**src/rtl/bnn_dot_unit.sv**
```systemverilog
// rtl/bnn_dot_unit.sv - pipelined binarised XNOR-popcount dot-product unit
// S1 registers the popcount of each beat; S2 accumulates and produces results.
module bnn_dot_unit #(
    parameter int XLEN  = 32,
    parameter int ACC_W = 16,
    parameter int CNT_W = 8
) (
    input  logic             clk,
    input  logic             reset_n,
    input  logic             in_valid,
    output logic             in_ready,
    input  logic [XLEN-1:0]  op_a,
    input  logic [XLEN-1:0]  op_b,
    input  logic [1:0]       op_mode,
    input  logic             op_last,
    input  logic [ACC_W-1:0] thresh,
    input  logic             abort,
    output logic             out_valid,
    input  logic             out_ready,
    output logic [ACC_W-1:0] result,
    output logic             sat
);
    localparam int PC_W = $clog2(XLEN) + 1;
    localparam int SUM_W = ACC_W + 1;

    localparam logic [1:0] MODE_POP  = 2'b00;
    localparam logic [1:0] MODE_ACC  = 2'b01;
    localparam logic [1:0] MODE_SDOT = 2'b10;
    localparam logic [1:0] MODE_THR  = 2'b11;

    logic             vec_active_q, vec_active_d;
    logic [1:0]       vmode_q, vmode_d;
    logic             s1_valid_q, s1_valid_d;
    logic [PC_W-1:0]  s1_pc_q, s1_pc_d;
    logic [1:0]       s1_mode_q, s1_mode_d;
    logic             s1_last_q, s1_last_d;
    logic [ACC_W-1:0] s1_thresh_q, s1_thresh_d;
    logic [ACC_W-1:0] acc_q, acc_d;
    logic [CNT_W-1:0] cnt_q, cnt_d;
    logic             flag_q, flag_d;
    logic             out_valid_q, out_valid_d;
    logic [ACC_W-1:0] result_q, result_d;
    logic             sat_q, sat_d;

    logic             stall, accept, consume;
    logic [XLEN-1:0]  match_w;
    logic [PC_W-1:0]  pc_w;
    logic [1:0]       beat_mode;
    logic             beat_last;
    logic [SUM_W-1:0] sum_ext;
    logic [ACC_W-1:0] sum_sat, dot_w;
    logic             cnt_max, flag_nxt, thr_hit;
    logic [CNT_W-1:0] cnt_nxt;

    assign stall     = out_valid_q & ~out_ready;
    assign in_ready  = reset_n & ~stall;
    assign accept    = in_valid & in_ready & ~abort;
    assign consume   = s1_valid_q & ~stall & ~abort;
    assign out_valid = out_valid_q;
    assign result    = result_q;
    assign sat       = sat_q;

    // Mode is captured on the first beat; POP beats each close their own vector.
    assign beat_mode = vec_active_q ? vmode_q : op_mode;
    assign beat_last = (beat_mode == MODE_POP) | op_last;

    always_comb begin
        match_w = ~(op_a ^ op_b);
        pc_w    = '0;
        for (int i = 0; i < XLEN; i++) begin
            pc_w = pc_w + PC_W'(match_w[i]);
        end
    end

    assign sum_ext  = {1'b0, acc_q} + SUM_W'(s1_pc_q);
    assign sum_sat  = sum_ext[ACC_W] ? {ACC_W{1'b1}} : sum_ext[ACC_W-1:0];
    assign cnt_max  = &cnt_q;
    assign cnt_nxt  = cnt_max ? cnt_q : cnt_q + CNT_W'(1);
    assign flag_nxt = flag_q | sum_ext[ACC_W] | cnt_max;
    // 2*sum - XLEN*n only matters modulo 2^ACC_W, so it is formed at ACC_W bits.
    assign dot_w    = {sum_sat[ACC_W-2:0], 1'b0} - ACC_W'(XLEN) * ACC_W'(cnt_nxt);
    assign thr_hit  = sum_sat >= s1_thresh_q;

    always_comb begin
        vec_active_d = vec_active_q;
        vmode_d      = vmode_q;
        s1_valid_d   = s1_valid_q;
        s1_pc_d      = s1_pc_q;
        s1_mode_d    = s1_mode_q;
        s1_last_d    = s1_last_q;
        s1_thresh_d  = s1_thresh_q;
        acc_d        = acc_q;
        cnt_d        = cnt_q;
        flag_d       = flag_q;
        out_valid_d  = out_valid_q;
        result_d     = result_q;
        sat_d        = sat_q;
        if (!stall) begin
            s1_valid_d  = accept;
            out_valid_d = 1'b0;
            if (accept) begin
                s1_pc_d      = pc_w;
                s1_mode_d    = beat_mode;
                s1_last_d    = beat_last;
                s1_thresh_d  = thresh;
                vec_active_d = ~beat_last;
                vmode_d      = beat_mode;
            end
            if (consume) begin
                if (s1_mode_q == MODE_POP) begin
                    out_valid_d = 1'b1;
                    result_d    = ACC_W'(s1_pc_q);
                    sat_d       = 1'b0;
                end else if (s1_last_q) begin
                    out_valid_d = 1'b1;
                    sat_d       = flag_nxt;
                    acc_d       = '0;
                    cnt_d       = '0;
                    flag_d      = 1'b0;
                    case (s1_mode_q)
                        MODE_SDOT: result_d = dot_w;
                        MODE_THR:  result_d = {{(ACC_W-1){1'b0}}, thr_hit};
                        default:   result_d = sum_sat;
                    endcase
                end else begin
                    acc_d  = sum_sat;
                    cnt_d  = cnt_nxt;
                    flag_d = flag_nxt;
                end
            end
        end
        if (abort) begin
            vec_active_d = 1'b0;
            s1_valid_d   = 1'b0;
            acc_d        = '0;
            cnt_d        = '0;
            flag_d       = 1'b0;
        end
    end

    always_ff @(posedge clk or negedge reset_n) begin
        if (!reset_n) begin
            vec_active_q <= 1'b0;
            vmode_q      <= MODE_POP;
            s1_valid_q   <= 1'b0;
            s1_pc_q      <= '0;
            s1_mode_q    <= MODE_POP;
            s1_last_q    <= 1'b0;
            s1_thresh_q  <= '0;
            acc_q        <= '0;
            cnt_q        <= '0;
            flag_q       <= 1'b0;
            out_valid_q  <= 1'b0;
            result_q     <= '0;
            sat_q        <= 1'b0;
        end else begin
            vec_active_q <= vec_active_d;
            vmode_q      <= vmode_d;
            s1_valid_q   <= s1_valid_d;
            s1_pc_q      <= s1_pc_d;
            s1_mode_q    <= s1_mode_d;
            s1_last_q    <= s1_last_d;
            s1_thresh_q  <= s1_thresh_d;
            acc_q        <= acc_d;
            cnt_q        <= cnt_d;
            flag_q       <= flag_d;
            out_valid_q  <= out_valid_d;
            result_q     <= result_d;
            sat_q        <= sat_d;
        end
    end
endmodule

```
**config.mk**
```make
export PLATFORM = asap7
export DESIGN_NAME = bnn_dot_unit
export DESIGN_NICKNAME = d
export VERILOG_FILES = /design/src/rtl/bnn_dot_unit.sv
export SDC_FILE = /design/constraint.sdc
export NUM_CORES = 1
export LEC_CHECK = 0
export ABC_AREA = 0
export BUFFER_PORTS_ARGS = -buffer_cell BUFx2_ASAP7_75t_R
export CORE_ASPECT_RATIO = 0.7
export CORE_MARGIN = 2
export CORE_UTILIZATION = 55
export CORNER = TC
export CTS_CLUSTER_SIZE = 12
export DETAILED_ROUTE_END_ITERATION = 7
export PLACE_DENSITY = 0.84
export SKIP_LAST_GASP = 1
export SLEW_MARGIN = 20
export SYNTH_ARGS = -nofsm -noshare
export SYNTH_HDL_FRONTEND = slang
export SYNTH_SLANG_ARGS = --single-unit
```
**constraint.sdc**
```tcl
# times in ps, capacitances in fF
create_clock -name clk -period 790 [get_ports clk]
set_input_delay 39.5 -clock clk [delete_from_list [all_inputs] [get_ports clk]]
set_output_delay 39.5 -clock clk [all_outputs]
set_load 2 [all_outputs]
```
# Word level (Yosys, flattened, before mapping)
# Cells that the tools add are included.
totals:
  register_bits: 70
  out_inout_bits: 19
  in_bits: 88
  elab_cells: 107
classes:
  reduce_logical: 10
  n_addsub: 34
  magnitude_cmp: 1
  bitwise: 15
  eq_ne: 4
  mux: 31
op_table:
  columns: ["operator", "n"]
  rows:
  - ["$add 6x1->6", 26]
  - ["$mux 16", 8]
  - ["$mux 8", 6]
  - ["$not 32->32", 1]
  - ["$pmux 16 s2", 1]
  - ["$xor 32x32->32", 1]
  - ["$add 16x6->17", 1]
  - ["$ge 16x16->1", 1]
  - ["$sub 16x13->16", 1]
  - ["$mux 1", 15]
  - ["$add 8x1->8 const B", 1]
  - ["$reduce_and 8->1", 1]
  - ["$add 5x1->6", 1]
  - ["$and 1x1->1", 6]
  - ["$reduce_and 3->1", 2]
  - ["$reduce_bool 2->1", 3]
  - ["$add 4x1->5", 1]
  - ["$add 3x1->4", 1]
  - ["$eq 2x2->1 const B", 2]
  - ["$logic_not 2->1", 2]
  - ["$ne 2x2->1 const B", 2]
  - ["$not 1->1", 4]
  - ["$reduce_and 2->1", 2]
  - ["$add 2x1->3", 1]
  - ["3 further kinds", 5]

# Longest topological paths before layout
# Gate-level depths: netlist of the first run.
depth:
  depth_word: 33
  ltp_mapped: 18
  mapped_depth_nobuf: 18

# Least setup slack after synthesis of the first run
# OpenSTA, ideal clock, no wires.
synth_timing:
  path_kind: "input port to flip-flop"
  start: "in op_b[1]"
  end: "reg s1_pc_q[3]"
  path_slack_ps: 126.0
  stages: 18
  setup_time_ps: 19.1
  t_arrival_ps: 644.9
  required_ps: 770.9
  n_path_buf: 0
  cell_sequence: "XNOR2x2 -> FAx1 -> INVx1 -> FAx1 -> INVx1 -> FAx1 -> INVx1 -> FAx1 -> INVx1 -> FAx1 -> INVx1 -> FAx1 -> INVx1 -> FAx1 -> FAx1 -> XNOR2x2 -> XNOR2x2 -> AO21x1"
synth_between:
  elab_chain_len: 33
synth_lines:
  columns: ["element", "line", "text"]
  rows:
  - ["start, declared", "13", "input logic [XLEN-1:0] op_b,"]
  - ["$xor 32x32->32", "68", "match_w = ~(op_a ^ op_b);"]
  - ["$not 32->32", "68", null]
  - ["$add 1x1->2", "71", "pc_w = pc_w + PC_W'(match_w[i]);"]
  - ["$add 2x1->3", "71", null]
  - ["$add 3x1->4", "71", null]
  - ["$add 4x1->5", "71", null]
  - ["$add 5x1->6", "71", null]
  - ["$add 6x1->6 (26 in a row)", "71", null]
  - ["end signal, assigned", "160", "s1_pc_q <= s1_pc_d;"]
  - ["end, declared", "34", "logic [PC_W-1:0] s1_pc_q, s1_pc_d;"]
# Every way passes these cells.
# A chain may end at the register's enable or synchronous reset.

# Worst setup path in the final report of the first run
# Same ends and word-level chain as after synthesis.

==> results_dict.tcl, run 1 <==
set metrics [dict create \
    hold_viol 2 \
    final_nets 940 \
    yosys.area.top_type "DFFASRHQNx1" \
    drive_above_1_share_pct 40.7 \
    post_cts_resized 0 \
    htree_num_levels 3 \
    cts_tree "built" \
    cp_slowest_stage_delay_ps 73 \
    vdd.ir_drop.worst_mv 4.21 \
    ff2ff_setup_slack_ps 206 \
    finalSetupTns_ps 0 \
    critical_path_cell_count 19 \
    die_w_um 19.3 \
    drc 0 \
    rows 39 \
    critPathSlowestCell "FAx1" \
    arrival_ps 711 \
    slew_violations 0 \
    drv_cap 0 \
    gp_congestion 0.603 \
    cp.required_ps 835 \
    via_per_inst 7.69 \
    violations "negative hold slack" \
    reg2reg_to "result[13]" \
    clk_pin_slew_ps 25 \
    grt_pass1_wl_mm 3.22 \
    antenna_cells 0 \
    clk_latency_ps 66 \
    hold_slack_ps -2.31 \
    synth.top_cell.area_share_pct 29.4 \
    clock_path_buffers 2 \
    crit_path_end_kind "flip-flop" \
    rsz0062_at_grt "false" \
    m2Wirelength_um 685 \
    fin_worst_skew_ps 5.59 \
    fin_crit_sh_pct 84.3 \
    status "finished, violations left" \
    dpl_worst_slack_ps 61.2 \
    vias 6979 \
    cp_max_fo 2 \
    synthTopCellsByCount "INVx1 (81), DFFASRHQNx1 (70), AO21x1 (53)" \
    path_cells "BUFx2 > XNOR2x2 > FAx1 > INVx1 > FAx1 > INVx1 > FAx1 > INVx1 > FAx1 > INVx1 > FAx1 > INVx1 > FAx1 > NOR2x1 > FAx1 > FAx1 > XNOR2x2 > XNOR2x2 > AO21x1" \
    path_class "input pin to flip-flop" \
    finalSetupViolCount 0 \
    numCtsBuffers 9 \
    numClockSinks 70 \
    ys.flop_type "DFFASRHQNx1" \
    fin_ws_ps 124 \
    port_buffers 106 \
    worst_slew_pin_slew_ps 182 \
    relSlewSlack_pct 43.0 \
    path_buf_inv 6 \
    first_pass_iters 4 \
    m4_length_um 314 \
    p_leak_uw 0.0739 \
    reg2reg_depth 17 \
    routed_wl_mm 2.07 \
    grt_max_degree 38 \
    cp-start-kind "input pin" \
    power.density_nw_per_um2 6460 \
    io_pins 107 \
    synth_cell_types 51 \
    postSynthAreaPerCell_um2 0.138 \
    start_util_pct 56.2 \
    synthTopCellsByArea "DFFASRHQNx1 (29%), XNOR2x2 (7.5%), FAx1 (6.3%)" \
    fin_util_pct 64.4 \
    multiInputGateArea_um2 56.9 \
    startpoint "op_b[1]" \
    async_reset_ff_share_pct 100 \
    yosysSeqAreaShare_pct 29.4 \
    dr_wl_m3_um 927 \
    crit_top_cell "FAx1" \
    track_usage_pct 8.72 \
    fillers 744 \
    yosysWarnings 1 \
    dieArea_um2 284 \
    period_needed_ps 666 \
    dp_hpwl_mm 1.67 \
    core-area_um2 160 \
    ff_latch_area_um2 26.5 \
    rr_startpoint "s1_pc_q[0]" \
    drt_iter0_drc 207 \
    ant_nets 0 \
    area_delta_synth_final_pct 14.6 \
    cp-endpoint "s1_pc_q[3]" \
    first_global_vias 6382 \
    die_y_um 14.7 \
    fmax_ghz 1.50 \
    ys_ff_latch 70 \
    postSynthCellCount 655 \
    grt.overflow.total 0 \
    crit_family "adder cells" \
    wl_per_cell_um 2.28 \
    synth.most_common_cell "INVx1" \
    synth_area_um2 90.1 \
    cts-root-buf "BUFx4" \
    hold_path_class "input pin to asynchronous set/reset pin" \
]
==> flip-flops by register name, summed over array words and instances (netlist names) <==
register / flops
s1_last_q: 1
result: 16
s1_valid_q: 1
cnt_q: 8
s1_thresh_q: 16
s1_pc_q: 6
vec_active_q: 1
s1_mode_q: 2
acc_q: 16
flag_q: 1
out_valid: 1
sat: 1
==> metal layers <==
metal  track usage (%)  share of wire (%)  up-vias
M1                   -                  -     2447
M2                20.2                 33     3781
M3                16.7                 45      651
M4                3.08                 15       96
M5                2.76                6.8        4
M6                   0               0.14        0
M7                   0                  0        -
==> final cells by class <==
| type | count | share of cell area [%] |
|---|---|---|
| Inverter | 83 | 3.54 |
| Tap cell | 78 | 2.20 |
| Clock inverter | 5 | 0.466 |
| Multi-Input combinational cell | 467 | 55.1 |
| Sequential cell | 70 | 25.7 |
| Clock buffer | 11 | 1.28 |
| Tie cell | 70 | 2.96 |
| Timing Repair Buffer | 123 | 8.74 |
==> layout by cell type, fill, tap and decap left out, types with 7 or more instances in the layout <==
cell and instances:
OA22x2 7, OR4x1 12, NOR2x1 37, INVx1 81, XOR2x2 18, OR3x1 26
MAJx2 7, BUFx2 119, OAI21x1 14, AOI21x1 8, OR2x2 22, OA211x2 13
NAND2x1 20, BUFx4 9, OAI22x1 24, DFFASRHQNx1 70, AO21x1 53, FAx1 28
AND3x1 7, TIEHIx1 70, AO221x1 12, AND2x2 34, XNOR2x2 42, OA21x2 31
==> through the flow <==
stage | power (µW) | hold WS, ps | std cells | instance area, µm²
finish | 667 | -2.31 | 907 | 103
global route | 693 | 1.09 | 907 | 103
CTS | 667 | 3.04 | 907 | 103
detailed placement | 590 | 58.8 | 878 | 101
global placement | 575 | 58.9 | 878 | 101
floorplan | 531 | 18.3 | 724 | 93.2
==> where the power goes <==
| part | internal, µW | switching, µW | total (µW) |
|---|---|---|---|
| combinational | 233 | 226 | 459 |
| clock | 34.7 | 43.0 | 77.6 |
| sequential | 109 | 21.2 | 130 |
==> worst min path at each step <==
stage / from / to / slack [ps]
CTS: reset_n / acc_q[14] / 3
floorplan: reset_n / acc_q[0] / 18
detailed placement: flag_q / flag_q / 59
finish: reset_n / acc_q[15] / -2
global placement: flag_q / flag_q / 59
global route: reset_n / acc_q[14] / 1
==> logic make-up (layout without fill, tap and decap cells) <==
logic type,Yosys count,after routing,synth area share [%]
fa+ha+maj,35,35,7.36
buf+inv,117,222,7.38
flops,70,70,29.4
compound gates,192,192,26.0
xor+xnor,65,65,11.6
simple gates,175,175,18.1
other cells,1,70,0.0485
==> timing repair <==
action,CTS,global route
hold buffers,13,0
setup buffers,0,0
endpoints found under the hold margin,13,0
Note: power is estimated with default switching activity, not from simulation.
==> inputs of run 2 (changes only) <==
- ABC_AREA: 0 -> 1
- clock period: 790 -> 656 ps (I/O delays scaled with it)
==> run 2 against run 1 <==
  * The run now ends clean
  * Highest routed layer is now M5
  * First-iteration DRC count down 26%
  * Die area fell by 0.96%
  * Sequential cell count unchanged
  * Global-route usage shrank 0.67 points
  * Register-to-register slack got worse by 110 ps
  * Total power grew 24%
  * Utilization grew 3.0 points
  * Via count fell by 6.4%
==> results_dict.tcl, run 2 <==
set metrics [dict create \
    status "finished, final reports clean" \
    dpl_worst_slack_ps -48.9 \
    drv_cap 0 \
    power.share.switching_pct 44.0 \
    cts_tree "built" \
    crit_top_cell "FAx1" \
    rsz0062_at_grt "true" \
    vias 6530 \
    postSynthCellCount 694 \
    postSynthAreaPerCell_um2 0.128 \
    pwr-share-comb_pct 69.2 \
    drc 0 \
    yosys.area.top_type "DFFASRHQNx1" \
    internal-power_uw 462 \
    switching_power_uw 363 \
    cts-root-buf "BUFx4" \
    ys_ff_latch 70 \
    finalSetupTns_ps 0 \
    hold_path_class "input pin to flip-flop" \
    yosysSeqAreaShare_pct 29.8 \
    final_cell_mix "INVx1 (131), BUFx2 (125), NOR2x1 (79)" \
    share_seq_of_total_power_pct 18.9 \
    post_cts_resized 0 \
    path_buf_inv 6 \
    first_pass_iters 4 \
    drt_iter0_drc 153 \
    async_reset_ff_share_pct 100 \
    fin_crit_sh_pct 95.4 \
    via_per_inst 6.74 \
    synth_cell_types 39 \
    clk_pin_slew_ps 26 \
    place_area_um2 101 \
    critPathSlowestCell "FAx1" \
    rows 38 \
    fillers 832 \
    path_class "input pin to flip-flop" \
    io_pins 107 \
    post-place-cells 932 \
    final_cells 969 \
    grt_pass1_wl_mm 2.97 \
    dieArea_um2 281 \
    wl_per_cell_um 1.89 \
    routed_wl_mm 1.84 \
    finalSetupViolCount 0 \
    period_needed_ps 626 \
    worst_slew_pin_slew_ps 224 \
    grt.overflow.total 0 \
    whs_path_depth 3 \
    htree_num_levels 3 \
    synthTopCellsByArea "DFFASRHQNx1 (30%), NOR2x1 (7.8%), INVx1 (6.4%)" \
    fin_ws_ps 29.9 \
    numClockSinks 70 \
    core-area_um2 155 \
    slew_violations 0 \
    critical_path_cell_count 20 \
    track_usage_pct 8.05 \
    cp.required_ps 702 \
    pwr-share-clk_pct 12.0 \
    drive_above_1_share_pct 31.0 \
    fin_worst_skew_ps 5.06 \
    final_nets 1004 \
    ant_nets 0 \
    synth.most_common_cell "INVx1" \
    cp_slowest_stage_delay_ps 64 \
    clk_latency_ps 65 \
    port_buffers 106 \
    path_cells "BUFx2 > XNOR2x2 > FAx1 > INVx1 > FAx1 > INVx1 > FAx1 > INVx1 > FAx1 > INVx1 > FAx1 > INVx1 > FAx1 > NOR2x1 > FAx1 > MAJx2 > AO21x1 > OAI21x1 > AO21x1 > OA21x2" \
    synth_area_um2 89.0 \
    first_global_vias 6018 \
    yosysWarnings 1 \
    grt_max_degree 71 \
    arrival_ps 672 \
    power_uw 824 \
    dp_hpwl_mm 1.51 \
    hold_viol 0 \
    antenna_cells 0 \
    post-route-cell-area_um2 105 \
    gp_congestion 0.600 \
    vdd.ir_drop.worst_mv 8.39 \
    p_leak_uw 0.0738 \
    die_y_um 14.6 \
    area_delta_synth_final_pct 17.5 \
    cp_max_fo 2 \
    start_util_pct 57.4 \
    relSlewSlack_pct 29.9 \
    fmax_ghz 1.60 \
    ys.flop_type "DFFASRHQNx1" \
    synthTopCellsByCount "INVx1 (131), NOR2x1 (79), DFFASRHQNx1 (70)" \
    clock_path_buffers 2 \
    reg2reg_depth 17 \
    synth.top_cell.area_share_pct 29.8 \
    crit_path_end_kind "flip-flop" \
    power.density_nw_per_um2 7880 \
    crit_family "adder cells" \
    cp-start-kind "input pin" \
    final_common_cell "INVx1" \
    die_w_um 19.2 \
    numCtsBuffers 9 \
]
-- run 2: cell count changes after synthesis, sizes merged, moves of 16 or more --
cell and change:
AO22 +21, AOI21 +30, BUF -16, INV +53, NAND2 +36, NOR2 +41, OAI21 +20, OAI22 -22
OR2 -21, OR3 -20, XNOR2 -17
-- run 2: worst reg2reg max path, stage by stage (launching register included) --
cell and delay, ps:
DFFASRHQNx1 81, OR2x2 38, FAx1 38, INVx2 28, FAx1 43, INVx1 21, OAI21x1 22, XNOR2x2 39
NAND2x1 43, FAx1 41, INVx1 25, OAI21x1 18, AOI21x1 19, AOI21x1 17, OAI21x1 25, NAND2x1 13
AO21x1 23, AOI21x1 13
-- run 2: final timing paths --
path | start | to | slack [ps]
worst min register to register | result[11] | result[11] | 59
worst min-delay path | out_ready | out_valid | 1
worst max register to register | s1_pc_q[0] | result[14] | 93
max in group asynchronous | reset_n | s1_thresh_q[15] | 580
min in group asynchronous | reset_n | sat | 13
worst max-delay path | op_b[0] | s1_pc_q[5] | 30
-- run 2: routing by layer --
layer	wire [µm]	track usage, %	up-vias
M1	-	-	2460
M2	701	19.7	3507
M3	771	13.9	479
M4	273	3.60	84
M5	90	2.52	0
M6	0	0	0
M7	0	0	-
-- run 2: cell type report --
| class | instances | area [µm²] | area share (%) |
|---|---|---|---|
| Timing Repair Buffer | 132 | 9.72 | 9.30 |
| Clock inverter | 3 | 0.262 | 0.251 |
| Sequential cell | 70 | 26.5 | 25.4 |
| Tie cell | 70 | 3.06 | 2.93 |
| Inverter | 136 | 6.02 | 5.76 |
| Clock buffer | 13 | 1.71 | 1.63 |
| Tap cell | 76 | 2.22 | 2.12 |
| Multi-Input combinational cell | 469 | 55.0 | 52.6 |
-- run 2: per-stage QoR --
| step | utilization (%) | hold slack [ps] |
|---|---|---|
| global placement | 65.1 | 57.4 |
| CTS | 67.2 | 2.17 |
| finish | 67.4 | 1.41 |
| global route | 67.4 | 0.00437 |
| floorplan | - | 11.6 |
| detailed placement | 65.1 | 57.6 |
-- run 2: what timing repair did --
action,in CTS,in global routing
hold buffers,18,1
setup endpoints to repair,0,2
setup buffers,0,2
hold endpoints to repair,17,1
-- run 2: cells by family (layout without fill, tap and decap cells) --
| group | after synthesis | in the layout | share of synthesized area, % |
|---|---|---|---|
| fa+ha+maj | 34 | 34 | 7.31 |
| other cells | 1 | 70 | 0.0491 |
| compound gates | 185 | 185 | 23.2 |
| xor+xnor | 63 | 63 | 11.4 |
| buf+inv | 154 | 284 | 8.31 |
| flops | 70 | 70 | 29.8 |
| simple gates | 187 | 187 | 20.0 |
-- run 2: power groups by stage --
stage	Sequential, µW	Clock (µW)	Combinational, µW
2_1_floorplan	153	0	471
3_3_place_gp	158	0	544
3_5_place_dp	158	0	552
4_1_cts	155	98.8	555
5_1_grt	157	104	600
6_report	155	98.8	570
==> inputs of run 3 (changes only) <==
- CORE_UTILIZATION: 55 -> 59
- GPL_ROUTABILITY_DRIVEN: default -> 1
- PLACE_DENSITY: 0.84 -> 0.89
==> run 3 against run 2 <==
  * Worst hold slack better by 1.5 ps
  * Clock power down 2.4%
  * Wire length up 3.2%
  * Sequential power about the same
  * Count of clock-buffer cells in the layout up 1
  * Clock skew about the same
  * Via count up 1.1%
  * Critical path depth unchanged
  * Register-to-register slack worse by 2 ps
  * Critical endpoint unchanged
==> results_dict.tcl, run 3 (same netlist as run 2, synthesis figures left out) <==
set metrics [dict create \
    ant_nets 0 \
    hold_viol 0 \
    vias 6602 \
    hold_slack_ps 2.89 \
    start_util_pct 61.1 \
    io_pins 107 \
    cts-root-buf "BUFx4" \
    m4_length_um 266 \
    grt.overflow.total 0 \
    final_cells 967 \
    reg2reg_to "result[14]" \
    internal-power_uw 465 \
    ff_latch_area_um2 26.5 \
    post-place-cells 930 \
    finalSetupViolCount 0 \
    via_per_inst 6.83 \
    path_class "input pin to flip-flop" \
    rows 37 \
    core-area_um2 146 \
    clk_latency_ps 64 \
    startpoint "op_b[9]" \
    final_cell_mix "INVx1 (131), BUFx2 (115), NOR2x1 (78)" \
    rsz0062_at_grt "true" \
    rr_startpoint "s1_pc_q[0]" \
    track_usage_pct 8.58 \
    switching_power_uw 365 \
    fin_worst_skew_ps 5.09 \
    clk_pin_slew_ps 21 \
    clock_path_buffers 2 \
    drv_cap 0 \
    first_global_vias 6204 \
    first_pass_iters 3 \
    power_uw 830 \
    crit_path_end_kind "flip-flop" \
    slew_violations 0 \
    final_nets 1005 \
    status "finished, final reports clean" \
    antenna_cells 0 \
    ff2ff_setup_slack_ps 91 \
    dp_hpwl_mm 1.53 \
    fmax_ghz 1.57 \
    power.share.switching_pct 43.9 \
    finalSetupTns_ps 0 \
    worst_slew_pin_slew_ps 175 \
    relSlewSlack_pct 45.3 \
    die_y_um 14.3 \
    reg2reg_depth 17 \
    share_seq_of_total_power_pct 18.7 \
    area_delta_synth_final_pct 18.2 \
    dieArea_um2 267 \
    numClockSinks 70 \
    arrival_ps 683 \
    vdd.ir_drop.worst_mv 5.95 \
    die_w_um 18.7 \
    fin_crit_sh_pct 97.4 \
    cp-start-kind "input pin" \
    cp-endpoint "s1_pc_q[5]" \
    p_leak_uw 0.0751 \
    gp_congestion 0.591 \
    pwr-share-clk_pct 11.6 \
    drt_iter0_drc 132 \
    dr_wl_m3_um 914 \
    fillers 721 \
    multiInputGateArea_um2 55.1 \
    cts_tree "built" \
    drc 0 \
    grt_pass1_wl_mm 3.02 \
    numCtsBuffers 9 \
    routed_wl_mm 1.90 \
    port_buffers 106 \
    power.density_nw_per_um2 7890 \
    grt_max_degree 47 \
    drive_above_1_share_pct 31.1 \
    htree_num_levels 3 \
    pwr-share-comb_pct 69.7 \
    period_needed_ps 639 \
    wl_per_cell_um 1.96 \
    cp.required_ps 700 \
    final_common_cell "INVx1" \
    m2Wirelength_um 629 \
    whs_path_depth 3 \
    hold_path_class "input pin to flip-flop" \
    cp_max_fo 2 \
]
run 3: cell count changes in the layout (fill, tap and decap cells not counted), sizes merged:
cell,change
INV,-2
BUF,+2
run 3: repair_timing:
item,in CTS,in global routing
endpoints found under the hold margin,28,0
hold buffers,19,0
gates resized for setup,0,26
setup buffers,0,3
setup endpoints to repair,0,4
run 3: layout make-up:
class	count	share of cell area, %
inverter	136	5.72
sequential	70	25.2
tie	70	2.91
clock inverter	1	0.0831
clock buffer	14	1.72
multi-input combinational	469	52.3
timing repair buffer	133	9.95
tap	74	2.05
run 3: how the worst min path moves through the flow:
stage	startpoint	end	slack [ps]
floorplan	reset_n	acc_q[0]	12
global placement	thresh[0]	s1_thresh_q[0]	57
detailed placement	thresh[11]	s1_thresh_q[11]	58
CTS	out_ready	out_valid	2
global route	out_ready	out_valid	0.2
finish	out_ready	out_valid	3
run 3: layer usage:
layer	share of wire, %	vias up	GRT usage (%)
M7	0	-	0
M6	0	2	0
M4	14	87	3.29
M3	48	514	16.6
M5	4.4	2	2.64
M2	33	3535	19.5
M1	-	2462	-
run 3: critical path, cell delays in order:
cell	delay [ps]
BUFx3	15
XOR2x2	34
FAx1	65
FAx1	70
INVx1	22
FAx1	54
INVx1	25
FAx1	47
INVx1	21
FAx1	43
INVx1	20
FAx1	46
BUFx3	28
NOR2x2	12
FAx1	24
MAJx2	34
AO21x1	25
OAI21x1	12
AO21x1	28
OA21x2	24
run 3: through the flow:
stage | utilization [%] | worst slack [ps] | instance area (µm²)
detailed placement | 69.3 | -58.7 | 101
global placement | 69.3 | -33.5 | 101
floorplan | - | 0.837 | 92.0
CTS | 71.6 | 2.53 | 104
finish | 72.2 | 17.1 | 105
global route | 72.2 | -12.3 | 105
run 3: power by group through the flow:
stage               logic (µW)  clock network, µW  registers (µW)
finish                     578               96.4             155
CTS                        555               96.9             155
global route               607                101             157
detailed placement         550                  0             158
floorplan                  471                  0             153
global placement           543                  0             158
